**config.mk**
```make
export PLATFORM = ihp-sg13g2
export DESIGN_NAME = grid_plotter
export DESIGN_NICKNAME = d
export VERILOG_FILES = /design/src/rtl/grid_plotter.sv
export SDC_FILE = /design/constraint.sdc
export NUM_CORES = 1
export LEC_CHECK = 0
export ABC_AREA = 1
export BUFFER_PORTS_ARGS = -buffer_cell sg13g2_buf_2
export CORE_MARGIN = 17
export CORE_UTILIZATION = 50
export DETAILED_ROUTE_END_ITERATION = 16
export GPL_TIMING_DRIVEN = 0
export PLACE_DENSITY = 0.76
export SETUP_SLACK_MARGIN = 0.1
export SLEW_MARGIN = 20
export SYNTH_ARGS = -nofsm -noshare
export SYNTH_HDL_FRONTEND = slang
export SYNTH_SLANG_ARGS = --single-unit
```
**constraint.sdc**
```tcl
create_clock -name clock -period 1.5 [get_ports clock]
set_input_delay 0.3 -clock clock [delete_from_list [all_inputs] [get_ports clock]]
set_output_delay 0.3 -clock clock [all_outputs]
set_load 0.02 [all_outputs]
```
**src/rtl/grid_plotter.sv**
```systemverilog
// grid_plotter: cell cursor over a ROWS x COLS answer grid plus a cell
// rasteriser that emits per-pixel x/y/colour/plot strobes for a VGA adapter.
// Optional feature macro: GRID_PLOTTER_MISS_ERASE_EN. When it is defined, a
// miss (correct=0) erases rows 0..r of the current column in one busy period.
module grid_plotter #(
    parameter int ROWS     = 5,
    parameter int COLS     = 6,
    parameter int X_ORIGIN = 20,
    parameter int Y_ORIGIN = 30,
    parameter int X_PITCH  = 10,
    parameter int Y_PITCH  = 4,
    parameter int CELL_W   = 8,
    parameter int CELL_H   = 3
) (
    input  logic       clock,
    input  logic       reset,
    input  logic       step,
    input  logic       correct,
    input  logic [1:0] selection,
    output logic [7:0] x,
    output logic [7:0] y,
    output logic [2:0] colour,
    output logic       plot,
    output logic       busy,
    output logic       done,
    output logic [4:0] row,
    output logic [4:0] column,
    output logic       board_full
);

    localparam int DXW = $clog2(CELL_W);
    localparam int DYW = $clog2(CELL_H);

    localparam logic [1:0] MODE_ERASE   = 2'b10;
    localparam logic [1:0] MODE_OUTLINE = 2'b11;

    typedef enum logic [1:0] {IDLE, DRAW, DONE} state_t;

    state_t state, state_next;

    // Cell currently being rasterised and the pixel offset within it
    logic [4:0]     cell_row, cell_col, end_row;
    logic [1:0]     mode;
    logic [DXW-1:0] dx;
    logic [DYW-1:0] dy;

    // Next pixel to present, produced by the control block
    logic           pix_load;
    logic [4:0]     pix_row, pix_col;
    logic [1:0]     pix_mode;
    logic [DXW-1:0] pix_dx;
    logic [DYW-1:0] pix_dy;

    logic           accept, last_px, last_cell;
    logic [1:0]     accept_mode;
    logic [4:0]     start_row;
    logic [7:0]     px_x, px_y;
    logic [2:0]     px_colour;
    logic           px_plot, px_edge;

    assign accept    = step && (state == IDLE) && !board_full;
    assign last_px   = (dx == DXW'(CELL_W - 1)) && (dy == DYW'(CELL_H - 1));
    assign last_cell = (cell_row == end_row);

`ifdef GRID_PLOTTER_MISS_ERASE_EN
    // A miss wipes the column from the top down to the cursor row
    assign accept_mode = correct ? selection : MODE_ERASE;
    assign start_row   = correct ? row : 5'd0;
`else
    assign accept_mode = selection;
    assign start_row   = row;
`endif

    // Pixel coordinates wrap modulo 256, matching an 8-bit VGA port
    assign px_x = 8'(X_ORIGIN) + 8'(pix_col) * 8'(X_PITCH) + 8'(pix_dx);
    assign px_y = 8'(Y_ORIGIN) + 8'(pix_row) * 8'(Y_PITCH) + 8'(pix_dy);
    assign px_edge = (pix_dx == '0) || (pix_dx == DXW'(CELL_W - 1)) ||
                     (pix_dy == '0) || (pix_dy == DYW'(CELL_H - 1));
    assign px_plot = (pix_mode != MODE_OUTLINE) || px_edge;

    // Colour decode of the latched draw mode
    always_comb begin
        unique case (pix_mode)
            2'b00:   px_colour = 3'b100;
            2'b01:   px_colour = 3'b111;
            2'b11:   px_colour = 3'b111;
            default: px_colour = 3'b000;
        endcase
    end

    // Next-state, status outputs and next-pixel selection
    always_comb begin
        // NOTE: every output of this block gets a default first, so no path leaves one unassigned and no latch is inferred.
        state_next = state;
        busy       = 1'b0;
        done       = 1'b0;
        pix_load   = 1'b0;
        pix_row    = cell_row;
        pix_col    = cell_col;
        pix_mode   = mode;
        pix_dx     = dx;
        pix_dy     = dy;
        unique case (state)
            IDLE: begin
                if (accept) begin
                    state_next = DRAW;
                    pix_load   = 1'b1;
                    pix_row    = start_row;
                    pix_col    = column;
                    pix_mode   = accept_mode;
                    pix_dx     = '0;
                    pix_dy     = '0;
                end
            end
            DRAW: begin
                busy = 1'b1;
                if (last_px) begin
                    if (last_cell) begin
                        state_next = DONE;
                    end else begin
                        pix_load = 1'b1;
                        pix_row  = cell_row + 5'd1;
                        pix_dx   = '0;
                        pix_dy   = '0;
                    end
                end else begin
                    pix_load = 1'b1;
                    if (dx == DXW'(CELL_W - 1)) begin
                        pix_dx = '0;
                        pix_dy = dy + 1'b1;
                    end else begin
                        pix_dx = dx + 1'b1;
                    end
                end
            end
            DONE: begin
                busy       = 1'b1;
                done       = 1'b1;
                state_next = IDLE;
            end
            default: state_next = IDLE;
        endcase
    end

    // State register
    always_ff @(posedge clock or negedge reset) begin
        // NOTE: sequential state uses non-blocking assignments so every register samples pre-edge values.
        if (!reset) state <= IDLE;
        else        state <= state_next;
    end

    // Pixel output registers and rasteriser position
    always_ff @(posedge clock or negedge reset) begin
        if (!reset) begin
            cell_row <= '0;
            cell_col <= '0;
            mode     <= '0;
            dx       <= '0;
            dy       <= '0;
            x        <= '0;
            y        <= '0;
            colour   <= '0;
            plot     <= 1'b0;
        end else if (pix_load) begin
            cell_row <= pix_row;
            cell_col <= pix_col;
            mode     <= pix_mode;
            dx       <= pix_dx;
            dy       <= pix_dy;
            x        <= px_x;
            y        <= px_y;
            colour   <= px_colour;
            plot     <= px_plot;
        end else begin
            plot     <= 1'b0;
        end
    end

    // Cursor advance on accepted steps; board_full is sticky until reset
    always_ff @(posedge clock or negedge reset) begin
        if (!reset) begin
            row        <= '0;
            column     <= '0;
            end_row    <= '0;
            board_full <= 1'b0;
        end else if (accept) begin
            end_row <= row;
            if (correct) begin
                if (row == 5'(ROWS - 1)) begin
                    row <= '0;
                    if (column == 5'(COLS - 1)) board_full <= 1'b1;
                    else                        column     <= column + 5'd1;
                end else begin
                    row <= row + 5'd1;
                end
            end else begin
                row <= '0;
            end
        end
    end

endmodule
```
**ihp-sg13g2_excerpts/config.mk**
```make
# Excerpt of ihp-sg13g2/config.mk
# The design's config.mk overrides what is set with ?=.
export DONT_USE_CELLS += \
sg13g2_lgcp_1 \
sg13g2_sighold \
sg13g2_slgcp_1 \
sg13g2_dfrbp_2
export MIN_ROUTING_LAYER    ?= Metal2
export MAX_ROUTING_LAYER    ?= Metal5
```
**ihp-sg13g2_excerpts/tech.lef**
```lef
# Excerpt of ihp-sg13g2/lef/sg13g2_tech.lef
LAYER Metal1
  TYPE ROUTING ;
  DIRECTION HORIZONTAL ;
  PITCH 0.42 ;
  WIDTH 0.16 ;
END Metal1
LAYER Metal2
  TYPE ROUTING ;
  DIRECTION VERTICAL ;
  PITCH 0.48 ;
  WIDTH 0.20 ;
END Metal2
LAYER Metal3
  TYPE ROUTING ;
  DIRECTION HORIZONTAL ;
  PITCH 0.42 ;
  WIDTH 0.20 ;
END Metal3
LAYER Metal4
  TYPE ROUTING ;
  DIRECTION VERTICAL ;
  PITCH 0.48 ;
  WIDTH 0.20 ;
END Metal4
LAYER Metal5
  TYPE ROUTING ;
  DIRECTION HORIZONTAL ;
  PITCH 0.42 ;
  WIDTH 0.20 ;
END Metal5
# Excerpt of ihp-sg13g2/lef/sg13g2_stdcell.lef
SITE CoreSite
  CLASS CORE ;
  SIZE 0.48 BY 3.78 ;
END CoreSite
```
**ihp-sg13g2_excerpts/setRC.tcl**
```tcl
# Excerpt of ihp-sg13g2/setRC.tcl
# kohm/um and pF/um, for estimates until the routed wires are extracted.
set_layer_rc -layer Metal2 -resistance 2.53519E-03 -capacitance 1.69121E-04
set_layer_rc -layer Metal3 -resistance 1.54329E-03 -capacitance 1.82832E-04
set_layer_rc -layer Metal4 -resistance 6.31424E-04 -capacitance 1.66454E-04
set_layer_rc -layer Metal5 -resistance 6.84051E-04 -capacitance 8.57431E-05
set_wire_rc -signal -resistance 2.07259E-03 -capacitance 1.73072E-04
set_wire_rc -clock -resistance 2.48603E-03 -capacitance 1.44812E-04
```
**ihp-sg13g2_excerpts/cells.lib**
```liberty
/* An excerpt, not the whole library; the values are those that the flow read. Cells: for some kinds
   of gate, the type with the most total area after synthesis (run 1). Some cells of the worst setup
   path after synthesis (run 1) are included. Delay tables are given for some arcs of that path, cut
   to the rows and columns near its slews and loads. Of an arc's conditions, only those that set its
   delay on the path are kept. Everything else is left out. */
/* ihp-sg13g2/lib/sg13g2_stdcell_typ_1p20V_25C.lib */
library (sg13g2_stdcell_typ_1p20V_25C) {
  delay_model : table_lookup;
  capacitive_load_unit (1,pf);
  leakage_power_unit : "1pW";
  time_unit : "1ns";
  voltage_unit : "1V";
  nom_temperature : 25;
  nom_voltage : 1.2;
  operating_conditions (sg13g2_stdcell_typ_1p20V_25C) {
    process : 1;
    temperature : 25;
    voltage : 1.2;
  }
  lu_table_template (TIMING_DELAY_7x7ds1) {
    variable_1 : input_net_transition;
    variable_2 : total_output_net_capacitance;
  }
  cell (sg13g2_a21oi_1) {
    area : 9.072;
    cell_leakage_power : 114.477;
    pin (Y) {
      direction : "output";
      function : "!((A1*A2)+B1)";
      max_capacitance : 0.3;
      timing () {
        related_pin : "B1";
        timing_sense : negative_unate;
        timing_type : combinational;
        when : "(A1 * !A2)";
        cell_rise (TIMING_DELAY_7x7ds1) {
          index_1 ("0.0186, 0.0966");
          index_2 ("0.001, 0.0234");
          values ( \
            "0.0442518, 0.177882", \
            "0.0714742, 0.213119" \
          );
        }
      }
    }
    pin (A1) {
      direction : "input";
      capacitance : 0.00301392;
    }
    pin (A2) {
      direction : "input";
      capacitance : 0.00304949;
    }
    pin (B1) {
      direction : "input";
      capacitance : 0.00287829;
    }
  }
  cell (sg13g2_buf_8) {
    area : 23.5872;
    pin (X) {
      direction : "output";
      function : "A";
      max_capacitance : 2.4;
      timing () {
        related_pin : "A";
        timing_sense : positive_unate;
        timing_type : combinational;
        cell_fall (TIMING_DELAY_7x7ds1) {
          index_1 ("0.0186, 0.0966, 0.174");
          index_2 ("0.001, 0.1872");
          values ( \
            "0.0630408, 0.128584", \
            "0.100198, 0.166951", \
            "0.124937, 0.193854" \
          );
        }
      }
    }
    pin (A) {
      direction : "input";
      capacitance : 0.00856578;
    }
  }
  cell (sg13g2_dfrbpq_1) {
    area : 48.9888;
    cell_leakage_power : 510.516;
    pin (Q) {
      direction : "output";
      function : "IQ";
      max_capacitance : 0.3;
    }
    pin (CLK) {
      direction : "input";
      capacitance : 0.00276968;
    }
    pin (D) {
      direction : "input";
      capacitance : 0.00141962;
    }
    pin (RESET_B) {
      direction : "input";
      capacitance : 0.00508666;
    }
    ff (IQ,IQN) {
      clear : "RESET_B'";
      clocked_on : "CLK";
      next_state : "D";
    }
  }
  cell (sg13g2_nand2_1) {
    area : 7.2576;
    cell_leakage_power : 81.2456;
    pin (Y) {
      direction : "output";
      function : "!(A*B)";
      max_capacitance : 0.3;
      timing () {
        related_pin : "A";
        timing_sense : negative_unate;
        timing_type : combinational;
        cell_rise (TIMING_DELAY_7x7ds1) {
          index_1 ("0.0186, 0.0966");
          index_2 ("0.001, 0.0234");
          values ( \
            "0.022718, 0.0868603", \
            "0.0437056, 0.129513" \
          );
        }
      }
    }
    pin (A) {
      direction : "input";
      capacitance : 0.00288593;
    }
    pin (B) {
      direction : "input";
      capacitance : 0.00297812;
    }
  }
  cell (sg13g2_nor2_1) {
    area : 7.2576;
    cell_leakage_power : 82.9235;
    pin (Y) {
      direction : "output";
      function : "!(A+B)";
      max_capacitance : 0.3;
      timing () {
        related_pin : "A";
        timing_sense : negative_unate;
        timing_type : combinational;
        cell_fall (TIMING_DELAY_7x7ds1) {
          index_1 ("0.0966, 0.174, 0.3294");
          index_2 ("0.001, 0.0234");
          values ( \
            "0.0514367, 0.123247", \
            "0.0665129, 0.158645", \
            "0.0866908, 0.21205" \
          );
        }
      }
    }
    pin (A) {
      direction : "input";
      capacitance : 0.00304068;
    }
    pin (B) {
      direction : "input";
      capacitance : 0.00291906;
    }
  }
  cell (sg13g2_o21ai_1) {
    area : 9.072;
    pin (Y) {
      direction : "output";
      function : "!((A1+A2)*B1)";
      max_capacitance : 0.3;
      timing () {
        related_pin : "A2";
        timing_sense : negative_unate;
        timing_type : combinational;
        cell_rise (TIMING_DELAY_7x7ds1) {
          index_1 ("0.0186, 0.0966");
          index_2 ("0.001, 0.0234, 0.039");
          values ( \
            "0.0584838, 0.216364, 0.323736", \
            "0.0878974, 0.251992, 0.359716" \
          );
        }
      }
    }
    pin (A1) {
      direction : "input";
      capacitance : 0.00337155;
    }
    pin (A2) {
      direction : "input";
      capacitance : 0.0033406;
    }
    pin (B1) {
      direction : "input";
      capacitance : 0.00320963;
    }
  }
  cell (sg13g2_xnor2_1) {
    area : 14.5152;
    pin (Y) {
      direction : "output";
      function : "!(A^B)";
      max_capacitance : 0.3;
      timing () {
        related_pin : "B";
        timing_sense : non_unate;
        timing_type : combinational;
        cell_rise (TIMING_DELAY_7x7ds1) {
          index_1 ("0.0186, 0.0966, 0.174, 0.3294");
          index_2 ("0.001, 0.0234");
          values ( \
            "0.04714, 0.18021", \
            "0.0754391, 0.216223", \
            "0.0931871, 0.250497", \
            "0.117208, 0.310498" \
          );
        }
      }
    }
    pin (A) {
      direction : "input";
      capacitance : 0.00562179;
    }
    pin (B) {
      direction : "input";
      capacitance : 0.00508831;
    }
  }
}
```
Cells and area after synthesis (run 1), for the excerpt's cell types:

Instances and area
* dfrbpq_1: number 51, area 2498.4 µm²
* nand2_1: number 48, area 348.4 µm²
* a21oi_1: number 28, area 254.0 µm²
* nor2_1: number 34, area 246.8 µm²
* xnor2_1: number 14, area 203.2 µm²
* o21ai_1: number 14, area 127.0 µm²
* buf_8: number 1, area 23.6 µm²
* other types (18): number 112, area 1001.4 µm²
* all cells: number 302, area 4702.8 µm²

Worst setup path after synthesis (run 1), arc by arc:

Ideal clock, no wire load.

* kind: in2reg
* input arrival: 0.3000 ns

Arc by arc
* inv_4: arc A->Y, edge in and out rise->fall, input transition 0.0000 ns, load 0.0083 pF, cell delay 0.0164 ns
* nor2_2: arc B->Y, edge in and out fall->rise, input transition 0.0098 ns, load 0.0115 pF, cell delay 0.0601 ns
* nand2_2: arc A->Y, edge in and out rise->fall, input transition 0.0721 ns, load 0.0289 pF, cell delay 0.1120 ns
* buf_8: arc A->X, edge in and out fall->fall, input transition 0.1017 ns, load 0.0282 pF, cell delay 0.1116 ns
* o21ai_1: arc A2->Y, edge in and out fall->rise, input transition 0.0289 ns, load 0.0152 pF, cell delay 0.1629 ns
* xnor2_1: arc B->Y, edge in and out rise->rise, input transition 0.1838 ns, load 0.0118 pF, cell delay 0.1719 ns
* nor2_1: arc A->Y, edge in and out rise->fall, input transition 0.1481 ns, load 0.0028 pF, cell delay 0.0684 ns
* a21oi_1: arc B1->Y, edge in and out fall->rise, input transition 0.0437 ns, load 0.0051 pF, cell delay 0.0780 ns
* xnor2_1: arc B->Y, edge in and out rise->rise, input transition 0.0760 ns, load 0.0120 pF, cell delay 0.1364 ns
* nand3_1: arc C->Y, edge in and out rise->fall, input transition 0.1338 ns, load 0.0029 pF, cell delay 0.1034 ns
* nand2b_1: arc B->Y, edge in and out fall->rise, input transition 0.0660 ns, load 0.0029 pF, cell delay 0.0484 ns
* nand3_1: arc A->Y, edge in and out rise->fall, input transition 0.0361 ns, load 0.0028 pF, cell delay 0.0611 ns
* nand2_1: arc A->Y, edge in and out fall->rise, input transition 0.0525 ns, load 0.0014 pF, cell delay 0.0332 ns

* arrival: 1.4637 ns
* required time: 1.3816 ns
* path slack: -0.0821 ns

==> results.json, run 1 <==
{
  "critPathArrivalTime_ns": 1.79,
  "start_kind": "register",
  "io_pins": 39,
  "numClockSinks": 51,
  "ys_ff_latch": 51,
  "ir_worst_vdd_v": 0.00589,
  "cts_made_buffers": 9,
  "drv_fanout": 0,
  "crit_slowest_cell": "dfrbpq_2",
  "fin_crit_ns": 1.68,
  "p_leak_nw": 231,
  "syn_to_final_growth_pct": 28.6,
  "grt-ovfl-total": 0,
  "worst_pin_slew_ns": 0.250,
  "ys_seq_area_share_pct": 53.1,
  "firstDrtPassIters": 4,
  "fin_cells": 427,
  "crit-reg2reg-launch": "state[1]",
  "h-tree-depth": 3,
  "vias_per_cell": 5.60,
  "rsz0062_at_grt": "yes",
  "antenna_found_initial": 0,
  "taps": 0,
  "drc": 0,
  "synthFlopType": "dfrbpq_1",
  "cp_cell_sequence": "inv_4 -> nand2_2 -> nor2_2 -> inv_2 -> nor2b_2 -> nor2_2 -> o21ai_1 -> buf_1 -> buf_1 -> buf_1 -> buf_1 -> buf_2 -> buf_2 -> buf_2 -> buf_1 -> and2_1 -> a21oi_2 -> a21oi_2",
  "finalWorstSetupSlack_ns": -0.179,
  "synthesis.nets": 308,
  "finClkSkew_ns": 0.00651,
  "core_area_um2": 9120,
  "diodes": 0,
  "fin_crit_sh_pct": 112,
  "timing.critical_path.from": "state[1]",
  "cp.buffers_inverters": 10,
  "postRouteWirelength_um": 9520,
  "nets": 430,
  "setup_viol": 7,
  "maxCapViolations": 0,
  "start_util_pct": 51.6,
  "wl_metal3_um": 3560,
  "io_buffers": 38,
  "required_ns": 1.61,
  "yosys.area.top_type": "dfrbpq_1",
  "rr_worst_depth": 18,
  "path_class": "register to register",
  "place_area_um2": 5160,
  "num_rows": 25,
  "crit_path_end": "plot",
  "netlist_instances": 302,
  "tritoncts": "built",
  "cp-end-kind": "register",
  "place_congestion": 0.472,
  "wl_per_cell_um": 22.3,
  "wl_metal2_um": 5360,
  "violations": "setup timing",
  "synth_warnings": 1,
  "wl_metal4_um": 599,
  "stdcell_area_um2": 6050,
  "grt.total_usage_pct": 7.43,
  "max_freq_mhz": 596,
  "path_delay_family": "buffers and inverters",
  "cts_root_buf": "buf_4",
  "drv_slew": 0,
  "drt_iter0_drc": 167,
  "crit_top_cell": "buf_1",
  "critical-path-max-stage-delay_ns": 0.22,
  "fin_util_pct": 66.3,
  "clkLatencyLatePin_ns": 0.24,
  "cp.depth": 18,
  "hold_violations": 0,
  "die_w_um": 131,
  "reg2reg_to": "plot",
  "vias": 2393,
  "dieArea_um2": 17200,
  "syn_avg_cell_area_um2": 15.6,
  "slew_headroom_pct": 90.0,
  "synthDistinctLibCells": 25,
  "hpwl_um": 6220,
  "hold_path_class": "register to register",
  "grt_pass1_wl_um": 14400,
  "fp.dieH_um": 131,
  "syn_area_um2": 4700,
  "ys_top_cells_by_area": "dfrbpq_1 (53%), nand2_1 (7.4%), a21oi_1 (5.4%), nor2_1 (5.2%), xnor2_1 (4.3%)",
  "placed_cells": 353,
  "r2r_setup_slack_ns": -0.18,
  "grt_pass1_vias": 2326,
  "status": "complete, but fails checks",
  "crit_fanout": 5,
  "cts_hold_buf": 0,
  "detail-route-antenna-nets": 0,
  "drive_gt1_share_pct": 30.0,
  "power_density_nw_per_um2": 386,
  "cts_max_path_buffers": 2,
  "synth_top_area_share_pct": 53.1,
  "grt_start_max_net_pins": 9,
  "path_clk_slew_ns": 0.05
}
-- cell families after synthesis --
family | count (synthesis) | synth area share (%)
buf+inv | 44 | 6.06
compound gates | 53 | 11.0
mux | 2 | 0.772
xor+xnor | 21 | 6.48
simple gates | 131 | 22.6
flops | 51 | 53.1
-- flip-flops by register name, summed over array words and instances (netlist names), 2 cells and up --
| register | count |
|---|---|
| x | 8 |
| y | 8 |
| cell_col | 5 |
| cell_row | 5 |
| column | 5 |
| end_row | 5 |
| row | 5 |
| dx | 2 |
| mode | 2 |
| state | 2 |
-- per-stage QoR --
step	setup WS, ns	setup TNS [ns]	total power [mW]	hold slack (ns)
2_1_floorplan	-0.0751	-0.114	1.81	0.298
3_3_place_gp	-0.368	-1.73	1.83	0.277
3_5_place_dp	-0.632	-4.73	1.83	0.283
4_1_cts	-0.0709	-0.277	2.35	0.286
5_1_grt	-0.286	-1.87	2.41	0.284
6_report	-0.179	-0.692	2.34	0.292
-- worst min-delay path, cell delays in order, from the launching register on --
cell and delay, ns:
dfrbpq_1 0.18, nand2_1 0.04, o21ai_1 0.04
-- worst min path at each step --
stage,start,slack (ns),cells after the start,to
floorplan,y[0],0.30,1,y[0]
global placement,y[7],0.28,2,y[7]
detailed placement,y[7],0.28,2,y[7]
CTS,selection[1],0.29,2,mode[1]
global route,selection[1],0.28,2,mode[1]
finish,y[7],0.29,2,y[7]
-- cell usage after synthesis (7+ instances only) --
master    count
nand2_1      48
a21o_1        8
dfrbpq_1     51
buf_1         8
a21oi_1      28
nor2_1       34
o21ai_1      14
xor2_1        7
inv_1        32
nand3_1      17
xnor2_1      14
nand2b_1     11
-- final cells by class --
class	instances	area, um^2
clock inverters	5	27.2
clock buffers	9	131
repair buffers	111	974
flip-flops and latches	51	2510
plain buffers	9	85.3
inverters	35	223
fillers	446	3070
multi-input cells	207	2090
-- metal layers --
layer / global-route usage (%) / share of wire [%]
Metal2: 20.2 / 56
Metal3: 10.4 / 37
Metal5: 0 / 0
Metal4: 0.577 / 6.3
-- what timing repair did --
| action | CTS | global route |
|---|---|---|
| resized for setup | 45 | 28 |
| hold endpoints to repair | 0 | 0 |
| endpoints found under the setup margin | 23 | 18 |
| setup buffers | 39 | 21 |
| pin swaps | 22 | 25 |
-- cell usage in the layout (no fill, tap or decap), types with 2 or more instances in the layout --
master	count
a21o_1	8
a21oi_1	20
a21oi_2	8
a22oi_1	3
buf_1	63
buf_2	52
buf_4	10
buf_8	3
dfrbpq_1	43
dfrbpq_2	8
inv_1	32
inv_2	5
inv_4	2
mux2_1	2
nand2_1	33
nand2_2	17
nand2b_1	11
nand3_1	17
nand4_1	5
nor2_1	21
nor2_2	15
nor2b_2	4
nor3_1	3
nor3_2	2
o21ai_1	14
xnor2_1	14
xor2_1	7
-- power breakdown --
part	total, mW	switching, mW	internal (mW)
sequential	1.78	0	1.78
combinational	0.0294	0.0222	0.00712
clock	0.526	0.295	0.231
No activity file was read; power rests on OpenSTA's default activity.
==> run 2: changes to the inputs <==
Settings changed: CORE_UTILIZATION 50 to 45, PLACE_DENSITY 0.76 to 0.69.
==> results.json, run 2 (synthesis results as in run 1) <==
{
  "firstDrtPassIters": 4,
  "crit_slowest_cell": "dfrbpq_1",
  "slew_headroom_pct": 87.9,
  "status": "complete, but fails checks",
  "drv_fanout": 0,
  "finClkSkew_ns": 0.00692,
  "drive_gt1_share_pct": 32.3,
  "hold_violations": 0,
  "numClockSinks": 51,
  "final_cell_mix": "buf_1 (101), buf_2 (55), dfrbpq_1 (40)",
  "cp_cell_sequence": "nand2_2 -> nor2_2 -> nand4_1 -> buf_2 -> buf_8 -> nand2_2 -> buf_1 -> buf_1 -> buf_1 -> buf_1 -> buf_1 -> buf_1 -> buf_1 -> buf_1 -> nand3_1 -> a21oi_2",
  "taps": 0,
  "cts_max_path_buffers": 2,
  "rsz0062_at_grt": "yes",
  "cts_made_buffers": 9,
  "grt-ovfl-total": 0,
  "fin_crit_ns": 1.72,
  "vias": 2603,
  "grt_start_max_net_pins": 9,
  "place_congestion": 0.483,
  "crit_top_cell": "buf_1",
  "critPathArrivalTime_ns": 1.83,
  "power_density_nw_per_um2": 362,
  "path_class": "register to register",
  "wl_metal4_um": 793,
  "worst_pin_slew_ns": 0.303,
  "drt_iter0_drc": 166,
  "p_leak_nw": 264,
  "drc": 0,
  "hold_path_class": "register to register",
  "detail-route-antenna-nets": 0,
  "largestRegisters": "x (8), y (8)",
  "violations": "setup timing",
  "placed_cells": 353,
  "io_pins": 39,
  "path_clk_slew_ns": 0.05,
  "start_util_pct": 47.0,
  "fin_util_pct": 64.9,
  "wl_metal2_um": 5940,
  "syn_to_final_growth_pct": 38.0,
  "crit_fanout": 7,
  "vias_per_cell": 5.53,
  "core_area_um2": 10000,
  "clkLatencyLatePin_ns": 0.24,
  "layout_commonest_cell": "buf_1",
  "required_ns": 1.61,
  "io_buffers": 38,
  "antenna_found_initial": 0,
  "setup_tns_ns": -1.65,
  "postRouteWirelength_um": 10500,
  "grt_pass1_vias": 2610,
  "finalWorstSetupSlack_ns": -0.216,
  "cts_hold_buf": 0,
  "nets": 474,
  "cp-end-kind": "register",
  "wl_metal3_um": 3710,
  "dieArea_um2": 18600,
  "wl_per_cell_um": 22.2,
  "grt_pass1_wl_um": 16400,
  "p_total_mw": 2.35,
  "die_w_um": 136,
  "maxCapViolations": 0,
  "cts_root_buf": "buf_4",
  "critical-path-max-stage-delay_ns": 0.24,
  "max_freq_mhz": 583,
  "drv_slew": 0,
  "h-tree-depth": 3,
  "fin_cells": 471,
  "diodes": 0,
  "start_kind": "register",
  "fp.dieH_um": 136,
  "tritoncts": "built",
  "timing.hold.ws_ns": 0.293,
  "num_rows": 26,
  "grt.total_usage_pct": 8.09,
  "setup_viol": 14,
  "fin_crit_sh_pct": 114,
  "hpwl_um": 6400,
  "ir_worst_vdd_v": 0.00294
}
run 2: cell types whose count changed in the layout (fill, tap and decap cells not counted), moves of 2 or more:
| cell | previous run | this run |
|---|---|---|
| a21oi_1 | 20 | 13 |
| a21oi_2 | 8 | 15 |
| buf_1 | 63 | 101 |
| buf_2 | 52 | 55 |
| buf_8 | 3 | 5 |
| dfrbpq_1 | 43 | 40 |
| dfrbpq_2 | 8 | 11 |
| inv_4 | 2 | 4 |
| nand2_1 | 33 | 27 |
| nand2_2 | 17 | 23 |
run 2: timing repair:
| action | CTS | global route |
|---|---|---|
| gates resized for setup | 74 | 31 |
| pin swaps | 39 | 27 |
| setup buffers | 94 | 10 |
| cloned | 0 | 0 |
| endpoints found under the setup margin | 23 | 20 |
run 2: metrics by stage:
| step | setup slack [ns] | instance area, um^2 |
|---|---|---|
| after global routing | -0.302 | 6490 |
| after CTS | -0.0559 | 6300 |
| after detailed placement | -0.651 | 5160 |
| final | -0.216 | 6490 |
| after floorplan | -0.0751 | 4720 |
| after global placement | -0.382 | 5060 |
run 2: cell type report:
| type | instances | area (um^2) |
|---|---|---|
| sequential | 51 | 2520 |
| clock buffer | 9 | 131 |
| timing repair buffer | 155 | 1340 |
| multi-input combinational | 207 | 2160 |
| inverter | 35 | 232 |
| clock inverter | 5 | 27.2 |
| fill | 499 | 3510 |
| buffer | 9 | 87.1 |
run 2: path summary, 6_finish.rpt:
check,from,endpoint,slack [ns],depth (start not counted)
min in group asynchronous,reset,state[0],0.57,3
setup reg to reg,x[0],plot,-0.22,16
hold reg to reg,y[7],y[7],0.29,2
max in group asynchronous,reset,end_row[3],0.52,4
hold / removal,y[7],y[7],0.29,2
setup / recovery,x[0],plot,-0.22,16
run 2: per-layer routing:
metal | vias up | global-route usage (%) | part of all wire, %
Metal4 | 2 | 0.993 | 7.6
Metal3 | 113 | 10.3 | 35
Metal5 | - | 0 | 0.26
Metal2 | 1136 | 22.6 | 57
Metal1 | 1352 | - | -
run 2: critical path, delay by kind of cell, from the launching register on:
kind | cells | cell delay, ns
buffers and inverters | 10 | 0.80
AND/OR/NAND/NOR | 5 | 0.46
flip-flops | 1 | 0.24
AO/OA/AOI/OAI | 1 | 0.09
run 2: report_power, final:
group | internal [mW] | switching (mW) | total [mW]
Combinational | 0.00710 | 0.0223 | 0.0295
Sequential | 1.78 | 0 | 1.78
Clock | 0.232 | 0.311 | 0.543
Total | 2.02 | 0.333 | 2.35
==> run 3: changes to the inputs <==
Settings changed: CORE_MARGIN 17 to 25.
==> results.json, run 3 (synthesis results as in run 1) <==
{
  "path_clk_slew_ns": 0.05,
  "drv_fanout": 0,
  "firstDrtPassIters": 4,
  "power_density_nw_per_um2": 370,
  "final_cell_mix": "buf_1 (84), buf_2 (45), dfrbpq_1 (41)",
  "path_class": "register to register",
  "hold_violations": 0,
  "taps": 0,
  "crit_fanout": 5,
  "ir_worst_vdd_v": 0.00304,
  "timing.hold.ws_ns": 0.290,
  "cp-end-kind": "register",
  "place_congestion": 0.464,
  "violations": "setup timing",
  "setup_viol": 12,
  "r2r_setup_slack_ns": -0.23,
  "fin_util_pct": 63.5,
  "grt.total_usage_pct": 6.14,
  "largestRegisters": "x (8), y (8)",
  "max_freq_mhz": 577,
  "io_buffers": 38,
  "tritoncts": "built",
  "die_w_um": 152,
  "rsz0062_at_grt": "yes",
  "cts_max_path_buffers": 2,
  "grt_pass1_vias": 2480,
  "fin_crit_ns": 1.73,
  "maxCapViolations": 0,
  "slew_headroom_pct": 88.5,
  "worst_pin_slew_ns": 0.288,
  "start_kind": "register",
  "status": "complete, but fails checks",
  "antenna_found_initial": 0,
  "drv_slew": 0,
  "detail-route-antenna-nets": 0,
  "grt_pass1_wl_um": 16400,
  "fp.dieH_um": 152,
  "vias_per_cell": 5.50,
  "numClockSinks": 51,
  "postRouteWirelength_um": 10400,
  "syn_to_final_growth_pct": 35.0,
  "nets": 453,
  "critPathArrivalTime_ns": 1.85,
  "fin_cells": 450,
  "grt_start_max_net_pins": 9,
  "required_ns": 1.62,
  "start_util_pct": 47.0,
  "drt_iter0_drc": 162,
  "clkLatencyLatePin_ns": 0.24,
  "drc": 0,
  "layout_commonest_cell": "buf_1",
  "cts_root_buf": "buf_4",
  "hpwl_um": 6860,
  "cts_hold_buf": 0,
  "fin_crit_sh_pct": 116,
  "place_ws_ns": -0.676,
  "num_rows": 26,
  "h-tree-depth": 3,
  "io_pins": 39,
  "hold_path_class": "register to register",
  "vias": 2477,
  "drive_gt1_share_pct": 30.7,
  "p_leak_nw": 264,
  "diodes": 0,
  "dieArea_um2": 23200,
  "placed_cells": 353,
  "core_area_um2": 10000,
  "finClkSkew_ns": 0.00525,
  "place_area_um2": 5160,
  "cts_made_buffers": 9,
  "stdcell_area_um2": 6350,
  "finalWorstSetupSlack_ns": -0.234,
  "grt-ovfl-total": 0,
  "wl_per_cell_um": 23.2
}
-- run 3: cell count changes in the layout (fill, tap and decap cells not counted), moves of 2 or more --
cell,before,now
a21oi_1,13,16
a21oi_2,15,12
buf_1,101,84
buf_2,55,45
buf_4,11,13
buf_8,5,9
inv_2,4,7
inv_4,4,2
nand2_1,27,31
nand2_2,23,19
-- run 3: area by class of cell --
type | instances | area (um^2)
clock buffer | 9 | 131
clock inverter | 5 | 27.2
timing repair buffer | 134 | 1230
fill | 536 | 3650
multi-input combinational | 207 | 2110
inverter | 35 | 227
sequential | 51 | 2520
buffer | 9 | 102
-- run 3: critical path, stage by stage (launching register included) --
cell,delay [ns]
dfrbpq_2,0.22
inv_4,0.03
nand2_2,0.06
nor2_2,0.06
buf_1,0.07
buf_1,0.06
o21ai_1,0.24
nand3_1,0.18
buf_1,0.11
buf_1,0.07
nand2_2,0.05
nand3_1,0.11
buf_4,0.11
buf_1,0.07
xnor2_1,0.09
a21oi_1,0.08
-- run 3: through the flow --
step                      setup TNS [ns]  power, mW
after floorplan                   -0.114       1.81
after global placement             -2.00       1.83
after detailed placement           -5.64       1.83
after CTS                         -0.542       2.36
after global routing               -3.61       2.41
final                              -1.97       2.35
-- run 3: metal layers --
layer | vias up | track usage, % | wire length (um)
Metal5 | - | 0 | 36
Metal4 | 2 | 0.232 | 621
Metal3 | 90 | 8.22 | 3720
Metal2 | 1072 | 17.2 | 6060
Metal1 | 1313 | - | -
-- run 3: path summary, 6_finish.rpt --
check | from | to | depth (start not counted)
setup reg to reg | state[1] | x[5] | 15
hold reg to reg | y[7] | y[7] | 2
hold / removal | y[7] | y[7] | 2
max in group asynchronous | reset | end_row[1] | 4
min in group asynchronous | reset | y[0] | 3
setup / recovery | state[1] | x[5] | 15
-- run 3: repair_timing --
action,4_1_cts,5_1_grt
gates resized for setup,59,31
gates cloned,0,0
endpoints found under the setup margin,23,24
pin swaps,26,26
setup buffers,74,9
-- run 3: power breakdown --
part / switching [mW] / total (mW) / internal (mW)
clock network: 0.305 / 0.537 / 0.231
logic: 0.0220 / 0.0292 / 0.00709
registers: 0 / 1.78 / 1.78
total: 0.327 / 2.35 / 2.02
